## src/rtl/tnn_neuron_accum.sv

```systemverilog
// Ternary-neuron accumulator: sums (pos - neg) popcount differences over
// NUM_BEATS beats, thresholds the result into {-1, 0, +1} and presents it
// on a valid/ready handshake.
//
//   state | meaning
//   ------+-----------------------------------------------------------
//   ACCUM | accepting beats; cnt tracks position within the frame
//   HOLD  | result held on out_trit/out_sum until downstream takes it
module tnn_neuron_accum #(
    parameter int NUM_BEATS = 4,
    parameter int ACC_W     = 8
) (
    input  logic             clk,
    input  logic             rst_n,
    input  logic             in_valid,
    output logic             in_ready,
    input  logic [4:0]       pc_pos,
    input  logic [4:0]       pc_neg,
    input  logic [ACC_W-1:0] thr_hi,
    input  logic [ACC_W-1:0] thr_lo,
    output logic             out_valid,
    input  logic             out_ready,
    output logic [1:0]       out_trit,
    output logic [ACC_W-1:0] out_sum
);

    localparam int CNT_W = (NUM_BEATS > 1) ? $clog2(NUM_BEATS) : 1;
    localparam logic [CNT_W-1:0] LAST = CNT_W'(NUM_BEATS - 1);

    // Worst-case sum magnitude is 16 per beat; the accumulator must hold it
    // without wrapping since there is no saturation.
    if (NUM_BEATS < 1) begin : g_bad_num_beats
        $error("tnn_neuron_accum: NUM_BEATS must be at least 1");
    end
    if ((2 ** (ACC_W - 1)) <= (16 * NUM_BEATS)) begin : g_bad_acc_w
        $error("tnn_neuron_accum: ACC_W too narrow for 16*NUM_BEATS");
    end

    typedef enum logic {
        ACCUM = 1'b0,
        HOLD  = 1'b1
    } state_t;

    state_t                   state;
    logic        [CNT_W-1:0]  cnt;
    logic signed [ACC_W-1:0]  acc;
    logic signed [ACC_W-1:0]  thr_hi_q;
    logic signed [ACC_W-1:0]  thr_lo_q;

    logic        [4:0]        pos_c;
    logic        [4:0]        neg_c;
    logic signed [5:0]        d6;
    logic signed [ACC_W-1:0]  d_ext;
    logic                     first_beat;
    logic signed [ACC_W-1:0]  base;
    logic signed [ACC_W-1:0]  s;
    logic signed [ACC_W-1:0]  hi_eff;
    logic signed [ACC_W-1:0]  lo_eff;
    logic        [1:0]        trit;

    // Popcounts of a 16-input slice cannot legitimately exceed 16; clamp
    // anything larger so a corrupt input cannot push the sum out of range.
    assign pos_c      = (pc_pos > 5'd16) ? 5'd16 : pc_pos;
    assign neg_c      = (pc_neg > 5'd16) ? 5'd16 : pc_neg;
    assign d6         = $signed({1'b0, pos_c}) - $signed({1'b0, neg_c});
    assign d_ext      = {{(ACC_W - 6){d6[5]}}, d6};

    // The first beat of a frame starts from zero and uses the thresholds
    // presented alongside it, which matters when NUM_BEATS is 1.
    assign first_beat = (cnt == '0);
    assign base       = first_beat ? '0 : acc;
    assign s          = base + d_ext;
    assign hi_eff     = first_beat ? thr_hi : thr_hi_q;
    assign lo_eff     = first_beat ? thr_lo : thr_lo_q;

    // Ternary decision; +1 wins when the thresholds overlap.
    always_comb begin
        trit = 2'b00;
        if (s >= hi_eff) begin
            trit = 2'b01;
        end else if (s <= lo_eff) begin
            trit = 2'b11;
        end
    end

    // in_ready is a state decode, gated by reset so it reads 0 while reset
    // is held and 1 as soon as it is released.
    assign in_ready  = rst_n && (state == ACCUM);
    assign out_valid = (state == HOLD);

    // Frame sequencing: accumulate beats, latch the result, wait for pickup.
    always_ff @(posedge clk) begin
        if (!rst_n) begin
            state    <= ACCUM;
            cnt      <= '0;
            acc      <= '0;
            thr_hi_q <= '0;
            thr_lo_q <= '0;
            out_trit <= 2'b00;
            out_sum  <= '0;
        end else begin
            case (state)
                ACCUM: begin
                    if (in_valid) begin
                        if (first_beat) begin
                            thr_hi_q <= thr_hi;
                            thr_lo_q <= thr_lo;
                        end
                        if (cnt == LAST) begin
                            out_sum  <= s;
                            out_trit <= trit;
                            cnt      <= '0;
                            state    <= HOLD;
                        end else begin
                            acc <= s;
                            cnt <= cnt + 1'b1;
                        end
                    end
                end
                HOLD: begin
                    if (out_ready) begin
                        acc   <= '0;
                        state <= ACCUM;
                    end
                end
                default: state <= ACCUM;
            endcase
        end
    end

endmodule

```

## config.mk

```make
export PLATFORM = ihp-sg13g2
export DESIGN_NAME = tnn_neuron_accum
export DESIGN_NICKNAME = d
export VERILOG_FILES = /design/src/rtl/tnn_neuron_accum.sv
export SDC_FILE = /design/constraint.sdc
export NUM_CORES = 1
export LEC_CHECK = 0
export BUFFER_PORTS_ARGS = -buffer_cell sg13g2_buf_2
export CAP_MARGIN = 20
export CORE_MARGIN = 35
export CORE_UTILIZATION = 55
export DETAILED_ROUTE_END_ITERATION = 8
export PLACE_DENSITY = 0.87
export SLEW_MARGIN = 30
export SYNTH_ARGS = -nofsm -noshare
export SYNTH_HDL_FRONTEND = slang
export SYNTH_SLANG_ARGS = --single-unit
```

## constraint.sdc

```tcl
create_clock -name clk -period 8 [get_ports clk]
set_input_delay 1.2 -clock clk [delete_from_list [all_inputs] [get_ports clk]]
set_output_delay 1.2 -clock clk [all_outputs]
set_load 0.03 [all_outputs]
```

==> reports/metrics.csv, run 1 <==
stage;metric;value;unit
cts;clockBufferDepth;2;
logic_synthesis;synth_cells;459;
logic_synthesis;synth_top_cell_area_share;31.07;%
sta;hold_ws;0.3012;ns
drt;drt_pre_antenna_iters;4;
power_and_ir_drop;ir_drop;0.0006271;V
floorplanning;rows;26;
floorplanning;die_h;173.0;um
sta;setup_viol;0;
drt;drtIter0Drc;285;
sta;period_share;50.45;%
sta;fmax;247.7;MHz
sta;fin_setup_tns;0;ns
layout;drive_above_1_share;10.07;%
grt;gr-total-overflow;0;
min_path;worstHoldPathType;reg -> reg;
grt;grt_max_degree;9;
sta;worst_pin_slew;0.3767;ns
layout;syn_to_final_growth;11.10;%
logic_synthesis;synthTopCellsByArea;dfrbpq_1, a21oi_1, nand2_1, nand3_1, mux2_1;
cts;post_cts_resized;0;
critical_path;cp_data_arrival_time;4.13;ns
logic_synthesis;synthTopCellsByCount;nand2_1, a21oi_1, dfrbpq_1, nor2_1, nand3_1;
cts;clk_latency;0.23;ns
cts;clk_pin_slew;0.04;ns
placement;port_buffers;41;
grt;grt_pass1_vias;3197;
logic_synthesis;syn-cell-area;0.005833;mm2
drt;vias;3374;
power_and_ir_drop;leakagePower;248.2;nW
grt;grt_usage;5.643;%
logic_synthesis;synth.most_common_cell;nand2_1;
cts;cts_tree;done;
critical_path;startpoint_type;primary input;
critical_path;critPathMaxStageDelay;0.34;ns
grt;antenna_found_initial;0;
critical_path;crit_type;in -> reg;
layout;final_nets;565;
floorplanning;fp.dieArea;0.02992;mm2
cts;root_buffer;buf_4;
power_and_ir_drop;power_density;74.79;mW/mm2
drt;wl_per_cell;23.54;um
sta;drv_fanout;0;
floorplanning;core_area;0.01010;mm2
sta;finalHoldViolCount;0;
floorplanning;io_pins;42;
logic_synthesis;synth-main-ff-cell;dfrbpq_1;
logic_synthesis;seq_area_frac_synth;31.07;%
cts;cts_buffers;9;
sta;skew;0.004533;ns
placement;gp_congestion;0.5200;
sta;rsz0062_at_grt;no;
outcome;status;finished, final reports clean;
grt;grt_pass1_wl;20.27;mm
cts;cts_setup_buffers;0;
critical_path;crit_slowest_cell;nand4_1;
cts;cts_hold_buf;0;
logic_synthesis;yosys.area.top_type;dfrbpq_1;
critical_path;crit_required;8.10;ns
cts;clock-sinks;37;
critical_path;crit_path_cell_trace;buf_2, buf_1, nand2b_1, a221oi_1, a22oi_1, mux2_1, a22oi_1, a221oi_1, buf_1, nor4_1, a21oi_1, nand4_1, nand4_1, nand4_1, or3_1, a21oi_1, a221oi_1;
critical_path;critPathMaxFanout;8;
sta;drv_slew;0;
cts;htreeDepth;3;
floorplanning;die_w;173.0;um
floorplanning;num_tap_cells;0;
drt;totalWireLength;12.62;mm
critical_path;cp-end-kind;flop;
layout;utilization;64.20;%
sta;slew_headroom;84.98;%
floorplanning;initial_core_util;57.78;%
drt;ant_nets;0;
logic_synthesis;ys_ff_latch;37;
placement;dp_hpwl;10.16;mm
drt;drc;0;
logic_synthesis;yosysUniqueCellTypes;33;
logic_synthesis;avgSynthCellArea;12.71;um2
drt;vias_per_cell;6.295;
sta;min_period;4.036;ns
layout;diodes;0;
flow_run;max-cap-violations;0;
logic_synthesis;yosys_warnings;1;
[power breakdown]
part | switching (mW) | internal, mW
registers | 0.00661 | 0.264
clock network | 0.0444 | 0.0423
logic | 0.0780 | 0.0494
total | 0.129 | 0.355
[per-layer routing]
layer / part of all wire [%] / global-route usage (%) / up-vias / wire length (um)
Metal5: 0.31 / 0 / - / 39
Metal4: 5.2 / 0.1722 / 4 / 657
Metal3: 40 / 7.779 / 132 / 4985
Metal2: 55 / 15.47 / 1500 / 6938
Metal1: - / - / 1738 / -
[final timing paths]
| kind | startpoint | slack (ns) | cells after the start | end |
|---|---|---|---|---|
| worst min register to register | out_sum[4] | 0.30 | 2 | out_sum[4] |
| worst max register to register | cnt[0] | 5.26 | 15 | out_trit[0] |
| worst min-delay path | out_sum[4] | 0.30 | 2 | out_sum[4] |
| worst max-delay path | pc_neg[1] | 3.96 | 17 | out_trit[0] |
[stage by stage]
step / instances / total power, mW / area (um2) / worst slack [ns]
floorplan: 495 / 0.3690 / 6095 / 4.627
global placement: 524 / 0.3928 / 6334 / 3.993
detailed placement: 524 / 0.3977 / 6334 / 3.799
CTS: 536 / 0.4858 / 6481 / 4.053
global route: 536 / 0.5099 / 6481 / 3.706
finish: 536 / 0.4847 / 6481 / 3.964
[cells by family after synthesis]
family                 Yosys count  synth area share (%)
AO/OA/AOI/OAI                  100                 17.54
XOR/XNOR                        13                 3.235
buffers and inverters           60                 7.683
flip-flops                      37                 31.07
multiplexers                    15                 4.666
other                            1                0.1244
AND/OR/NAND/NOR                233                 35.68
[critical path: cells and delay by family]
kind / cells / cell delay [ns]
AO/OA/AOI/OAI: 7 / 1.37
buffers and inverters: 3 / 0.40
AND/OR/NAND/NOR: 6 / 0.96
multiplexers: 1 / 0.20
[state kept, by name (all words and copies together) (netlist names)]
signal	cells
cnt	2
thr_hi_q	8
out_valid	1
out_trit	2
acc	8
out_sum	8
thr_lo_q	8
[cell type report]
type | instances | area [um2]
clock buffers | 9 | 130.6
fillers | 570 | 3614
clock inverters | 3 | 16.33
inverters | 18 | 97.98
tie cells | 37 | 268.5
flip-flops and latches | 37 | 1813
multi-input cells | 361 | 3565
repair buffers | 71 | 589.7
[layout by cell type (no fill, tap or decap)]
master | netlist | final
nand2b_2 | 1 | 1
nand4_1 | 12 | 12
buf_4 | 3 | 9
or2_1 | 8 | 8
nor3_1 | 10 | 10
o21ai_1 | 22 | 22
and3_1 | 7 | 7
buf_1 | 34 | 30
dfrbpq_1 | 37 | 37
nor2_1 | 37 | 37
a221oi_1 | 15 | 15
or3_1 | 3 | 3
nor2b_2 | 2 | 2
nor4_1 | 4 | 4
nand2b_1 | 15 | 15
and4_1 | 5 | 5
mux2_1 | 15 | 15
buf_2 | 4 | 41
a22oi_1 | 9 | 9
xnor2_1 | 10 | 10
nand2_1 | 58 | 58
a21oi_1 | 49 | 49
tiehi | 1 | 37
or4_1 | 4 | 4
nor2b_1 | 9 | 9
a21o_1 | 5 | 5
nand3b_1 | 3 | 3
xor2_1 | 3 | 3
nand3_1 | 36 | 36
and2_1 | 18 | 18
nand2_2 | 1 | 1
inv_1 | 18 | 21
Note: power is estimated with default switching activity, not from simulation.
==> run 2, diff against run 1 <==
Settings changed: CORE_UTILIZATION 55 to 54, PLACE_DENSITY 0.87 to 0.89.
Clock period 8 ns to 3.5 ns, I/O delays scaled along.
==> run 2 against run 1 <==
Critical path depth fell by 1; cell area decreased by 0.11%; flip-flop and latch count unchanged; sequential share of layout area barely moved; non-clock buffer count shrank 1; sequential power increased by 130%.
==> reports/metrics.csv, run 2 (synthesis gave the netlist of run 1 again) <==
stage;metric;value;unit;change
power_and_ir_drop;leakagePower;258.4;nW;+4.1%
sta;slew_headroom;85.78;%;+0.80 points
floorplanning;rows;26;;unchanged
min_path;worstHoldPathType;reg -> reg;;
critical_path;critPathLaunch;pc_neg[1];;
floorplanning;num_tap_cells;0;;unchanged
floorplanning;die_h;173.9;um;+0.55%
critical_path;cp_data_arrival_time;3.29;ns;-0.84 ns
critical_path;crit_path_cell_trace;buf_2, buf_1, or2_1, a221oi_1, a22oi_1, mux2_1, a22oi_1, a221oi_1, nor4_1, a21oi_1, nand4_1, nand4_1, nand4_1, or3_1, a221oi_1, nor4_1;;
floorplanning;initial_core_util;57.25;%;-0.54 points
grt;grt_max_degree;9;;unchanged
cts;clock-sinks;37;;unchanged
drt;totalWireLength;12.73;mm;+0.90%
cts;clockBufferDepth;2;;unchanged
placement;dp_hpwl;10.35;mm;+1.8%
grt;grt_usage;5.576;%;-0.068 points
placement;gp_congestion;0.5243;;+0.83%
flow_run;max-cap-violations;0;;unchanged
cts;htreeDepth;3;;unchanged
floorplanning;io_pins;42;;unchanged
sta;period_share;90.99;%;
cts;clk_latency;0.23;ns;about the same
sta;worst_pin_slew;0.3566;ns;-0.02008 ns
sta;setup_viol;0;;unchanged
outcome;status;finished, final reports clean;;
drt;vias;3383;;+0.27%
critical_path;crit_slowest_cell;nand4_1;;
placement;placed_area;0.006327;mm2;-0.11%
sta;drv_fanout;0;;unchanged
layout;final_area;0.006474;mm2;-0.11%
cts;cts_buffers;9;;unchanged
placement;port_buffers;41;;unchanged
sta;fmax;314.0;MHz;
cts;clk_pin_slew;0.04;ns;about the same
critical_path;crit_type;in -> reg;;
grt;grt_pass1_wl;20.17;mm;-0.46%
layout;final_cell_mix;nand2_1, a21oi_1, buf_2;;
layout;syn_to_final_growth;10.98;%;
drt;wl_per_cell;23.80;um;+1.1%
critical_path;rr_worst_depth;12;;-3
grt;antenna_found_initial;0;;unchanged
sta;skew;0.006515;ns;+0.001983 ns
sta;drv_slew;0;;unchanged
sta;fin_ws;0.3153;ns;-3.648 ns
critical_path;r2r_start;acc[0];;
floorplanning;fp.dieArea;0.03025;mm2;+1.1%
layout;nFillCells;556;;-2.5%
drt;drtIter0Drc;232;;-19%
drt;vias_per_cell;6.323;;+0.45%
drt;ant_nets;0;;unchanged
critical_path;critPathMaxFanout;7;;-1
cts;root_buffer;buf_4;;
power_and_ir_drop;ir_drop;0.002629;V;+320%
cts;cts_setup_buffers;0;;unchanged
critical_path;critPathMaxStageDelay;0.33;ns;about the same
critical_path;startpoint_type;primary input;;
grt;gr-total-overflow;0;;unchanged
layout;final_nets;564;;-0.18%
drt;drc;0;;unchanged
placement;place_ws;0.1358;ns;-3.663 ns
sta;min_period;3.185;ns;
cts;post_cts_resized;0;;unchanged
grt;grt_pass1_vias;3184;;-0.41%
critical_path;crit_required;3.60;ns;-4.50 ns
layout;final_common_cell;nand2_1;;
layout;diodes;0;;unchanged
cts;cts_hold_buf;0;;unchanged
power_and_ir_drop;power_density;171.3;mW/mm2;+130%
critical_path;crit_path_end;out_trit[1];;
floorplanning;die_w;173.9;um;+0.55%
layout;drive_above_1_share;10.09;%;+0.019 points
sta;rsz0062_at_grt;no;;
sta;finalHoldViolCount;0;;unchanged
cts;cts_tree;done;;
critical_path;cp-end-kind;flop;;
drt;drt_pre_antenna_iters;4;;unchanged
sta;fin_setup_tns;0;ns;unchanged
floorplanning;core_area;0.01019;mm2;+0.94%
critical_path;rrSetupSlack;0.95;ns;-4.31 ns
critical_path;timing.rr.end;out_trit[1];;
min_path;min_path_cells;2;;unchanged
[run 2: how the worst min path moves through the flow]
stage               slack, ns         from           to
finish                   0.30   out_sum[7]   out_sum[7]
global route             0.32  thr_hi_q[4]  thr_hi_q[4]
CTS                      0.30  thr_hi_q[4]  thr_hi_q[4]
detailed placement       0.29  thr_hi_q[4]  thr_hi_q[4]
global placement         0.29  thr_hi_q[4]  thr_hi_q[4]
floorplan                0.28  thr_lo_q[1]  thr_lo_q[1]
[run 2: critical path: cells and delay by family]
family / cells / cell delay (ns)
AO/OA/AOI/OAI: 6 / 1.27
buffers and inverters: 2 / 0.18
multiplexers: 1 / 0.20
AND/OR/NAND/NOR: 7 / 1.09
[run 2: cell type report]
class	instances	area (um2)	share of cell area [%]
multi-input cells	361	3565	55.07
inverters	18	97.98	1.513
clock buffers	9	130.6	2.018
tie cells	37	268.5	4.148
clock inverters	3	16.33	0.2522
repair buffers	70	582.4	8.997
flip-flops and latches	37	1813	28.00
[run 2: per-layer routing]
layer | routed length (um) | share of wire (%) | vias to the layer above | track usage (%)
Metal5 | 0 | 0 | - | 0
Metal4 | 569 | 4.5 | 0 | 0
Metal3 | 4959 | 39 | 101 | 7.953
Metal2 | 7203 | 57 | 1540 | 15.11
Metal1 | - | - | 1742 | -
[run 2: per-stage QoR]
step | hold slack, ns | std cells | util, % | power (mW)
after floorplan | 0.2756 | 495 | - | 0.8433
after global placement | 0.2859 | 523 | 62.09 | 0.8967
after detailed placement | 0.2929 | 523 | 62.09 | 0.9087
after CTS | 0.3033 | 535 | 63.53 | 1.105
after global routing | 0.3199 | 535 | 63.53 | 1.160
final | 0.3026 | 535 | 63.53 | 1.109
[run 2: power breakdown]
group          switching [mW]  internal, mW
clock                   0.103        0.0968
sequential             0.0159         0.603
combinational           0.178         0.113
==> run 3, diff against run 2 <==
--- a/config.mk
+++ b/config.mk
@@ -6,5 +6,5 @@
 export NUM_CORES = 1
 export LEC_CHECK = 0
-export BUFFER_PORTS_ARGS = -buffer_cell sg13g2_buf_2
+export BUFFER_PORTS_ARGS = -buffer_cell sg13g2_buf_4
 export CAP_MARGIN = 20
 export CORE_MARGIN = 35
==> constraint.sdc (replaced) <==
create_clock -name clk -period 3.5 [get_ports clk]
set_input_delay 0.35 -clock clk [delete_from_list [all_inputs] [get_ports clk]]
set_output_delay 0.35 -clock clk [all_outputs]
set_load 0.03 [all_outputs]
==> run 3 against run 2 <==
First-iteration DRC count is 27% higher; clock power about the same; core utilization up 2.3 points; fmax increased by 7.5%; worst hold slack lost 0.0048 ns; non-clock buffer count rose by 2; via count fell by 1.0%; power rose by 0.29%; clock skew decreased by 0.0030 ns.
==> reports/metrics.csv, run 3 (synthesis gave the netlist of run 1 again) <==
stage;metric;value;unit;change
drt;totalWireLength;12.31;mm;-3.3%
sta;min_period;2.962;ns;-0.2227 ns
cts;cts_tree;done;;
floorplanning;initial_core_util;57.25;%;unchanged
layout;diodes;0;;unchanged
sta;slew_headroom;84.83;%;-0.95 points
layout;final_area;0.006711;mm2;+3.7%
layout;final_nets;566;;+0.35%
floorplanning;num_tap_cells;0;;unchanged
critical_path;cp_top_family;compound AO/OA/AOI/OAI gates;;
cts;cts_buffers;9;;unchanged
layout;drive_above_1_share;10.06;%;-0.038 points
critical_path;critPathMaxFanout;8;;+1
outcome;status;finished, final reports clean;;
flow_run;max-cap-violations;0;;unchanged
sta;skew;0.003560;ns;-0.002955 ns
cts;htreeDepth;3;;unchanged
sta;rsz0062_at_grt;no;;
drt;vias;3348;;-1.0%
sta;fin_setup_tns;0;ns;unchanged
layout;syn_to_final_growth;15.05;%;
drt;ant_nets;0;;unchanged
power_and_ir_drop;power;1.112;mW;+0.29%
cts;clk_pin_slew;0.04;ns;about the same
cts;cts_hold_buf;0;;unchanged
power_and_ir_drop;p_clk_share;17.7;%;-0.3 points
sta;drv_slew;0;;unchanged
power_and_ir_drop;p_int;820.7;uW;+1.1%
floorplanning;core_area;0.01019;mm2;unchanged
cts;clockBufferDepth;2;;unchanged
grt;grt_usage;5.443;%;-0.13 points
drt;drt_pre_antenna_iters;4;;unchanged
min_path;worstHoldPathType;in -> reg;;
power_and_ir_drop;combPwrFrac;26.8;%;+0.6 points
critical_path;crit_path_cell_trace;buf_4, buf_1, nand2b_1, a221oi_1, a22oi_1, mux2_1, a22oi_1, a221oi_1, nor4_1, a21oi_1, nand4_1, nand4_1, nand4_1, or3_1, a221oi_1, nor4_1;;
sta;finalHoldViolCount;0;;unchanged
drt;wl_per_cell;22.93;um;-3.7%
power_and_ir_drop;power.switching;291.5;uW;-1.9%
cts;clk_latency;0.22;ns;about the same
critical_path;critPathMaxStageDelay;0.33;ns;about the same
critical_path;cp-end-kind;flop;;
sta;setup_viol;0;;unchanged
floorplanning;rows;26;;unchanged
layout;final_common_cell;nand2_1;;
sta;fin_ws;0.5379;ns;+0.2227 ns
grt;grt_pass1_wl;19.73;mm;-2.2%
power_and_ir_drop;ir_drop;0.001854;V;-29%
cts;post_cts_resized;0;;unchanged
critical_path;startpoint_type;primary input;;
critical_path;crit_type;in -> reg;;
critical_path;path_buf_inv;2;;unchanged
sta;period_share;84.63;%;-6.4 points
grt;grt_max_degree;9;;unchanged
drt;vias_per_cell;6.235;;-1.4%
floorplanning;io_pins;42;;unchanged
layout;final_cell_mix;nand2_1, buf_4, a21oi_1;;
placement;gp_congestion;0.5024;;-4.2%
critical_path;cp_data_arrival_time;3.07;ns;-0.22 ns
sta;fmax;337.6;MHz;+7.5%
layout;utilization;65.87;%;+2.3 points
sta;hold_ws;0.2978;ns;-0.004842 ns
critical_path;crit_slowest_cell;a221oi_1;;
floorplanning;die_h;173.9;um;unchanged
power_and_ir_drop;power.share.switching;26.20;%;-0.57 points
power_and_ir_drop;power_density;165.8;mW/mm2;-3.3%
placement;dp_hpwl;10.04;mm;-2.9%
power_and_ir_drop;leakagePower;248.2;nW;-3.9%
placement;port_buffers;41;;unchanged
floorplanning;fp.dieArea;0.03025;mm2;unchanged
placement;placed_area;0.006565;mm2;+3.8%
sta;worst_pin_slew;0.3804;ns;+0.02372 ns
drt;drc;0;;unchanged
cts;clock-sinks;37;;unchanged
power_and_ir_drop;power.share.sequential;55.5;%;-0.3 points
critical_path;crit_required;3.60;ns;about the same
drt;drtIter0Drc;294;;+27%
placement;place_ws;0.3559;ns;+0.2201 ns
cts;cts_setup_buffers;0;;unchanged
cts;root_buffer;buf_4;;
grt;antenna_found_initial;0;;unchanged
grt;gr-total-overflow;0;;unchanged
placement;place_inst;525;;+0.38%
sta;drv_fanout;0;;unchanged
floorplanning;die_w;173.9;um;unchanged
layout;final_cells;537;;+0.37%
grt;grt_pass1_vias;3252;;+2.1%
-- run 3: cell count changes in the layout (fill, tap and decap cells not counted) --
cell	delta
buf_4	+41
buf_1	+2
buf_2	-41
-- run 3: final cells by class --
type	instances	area, um2
Clock inverter	3	16.33
Clock buffer	9	130.6
Timing Repair Buffer	72	820.1
Sequential cell	37	1813
Tie cell	37	268.5
Fill cell	545	3478
Multi-Input combinational cell	361	3565
Inverter	18	97.98
-- run 3: tightest hold or removal path, cell delays in order --
cell and delay (ns):
buf_4 0.06, nand3_1 0.03, a21oi_1 0.05
-- run 3: power by group through the flow --
stage               Combinational, mW  Clock, mW  Sequential [mW]
finish                          0.298      0.197            0.618
floorplan                       0.227          0            0.617
global placement                0.282          0            0.624
global route                    0.326      0.221            0.619
detailed placement              0.291          0            0.625
CTS                             0.293      0.202            0.617
-- run 3: metal layers --
| metal | up-vias | wire (um) | GRT usage, % |
|---|---|---|---|
| Metal4 | 0 | 678 | 0.1425 |
| Metal2 | 1489 | 6672 | 14.08 |
| Metal5 | - | 0 | 0 |
| Metal3 | 112 | 4961 | 8.179 |
| Metal1 | 1747 | - | - |
-- run 3: final timing paths --
path                                   from          end  slack (ns)  cells after the start
worst max-delay path              pc_neg[1]  out_trit[1]        0.54                     16
worst min-delay path              thr_lo[3]  thr_lo_q[3]        0.30                      3
worst max register to register       acc[0]  out_trit[1]        1.01                     12
worst min register to register  thr_lo_q[7]  thr_lo_q[7]        0.30                      2
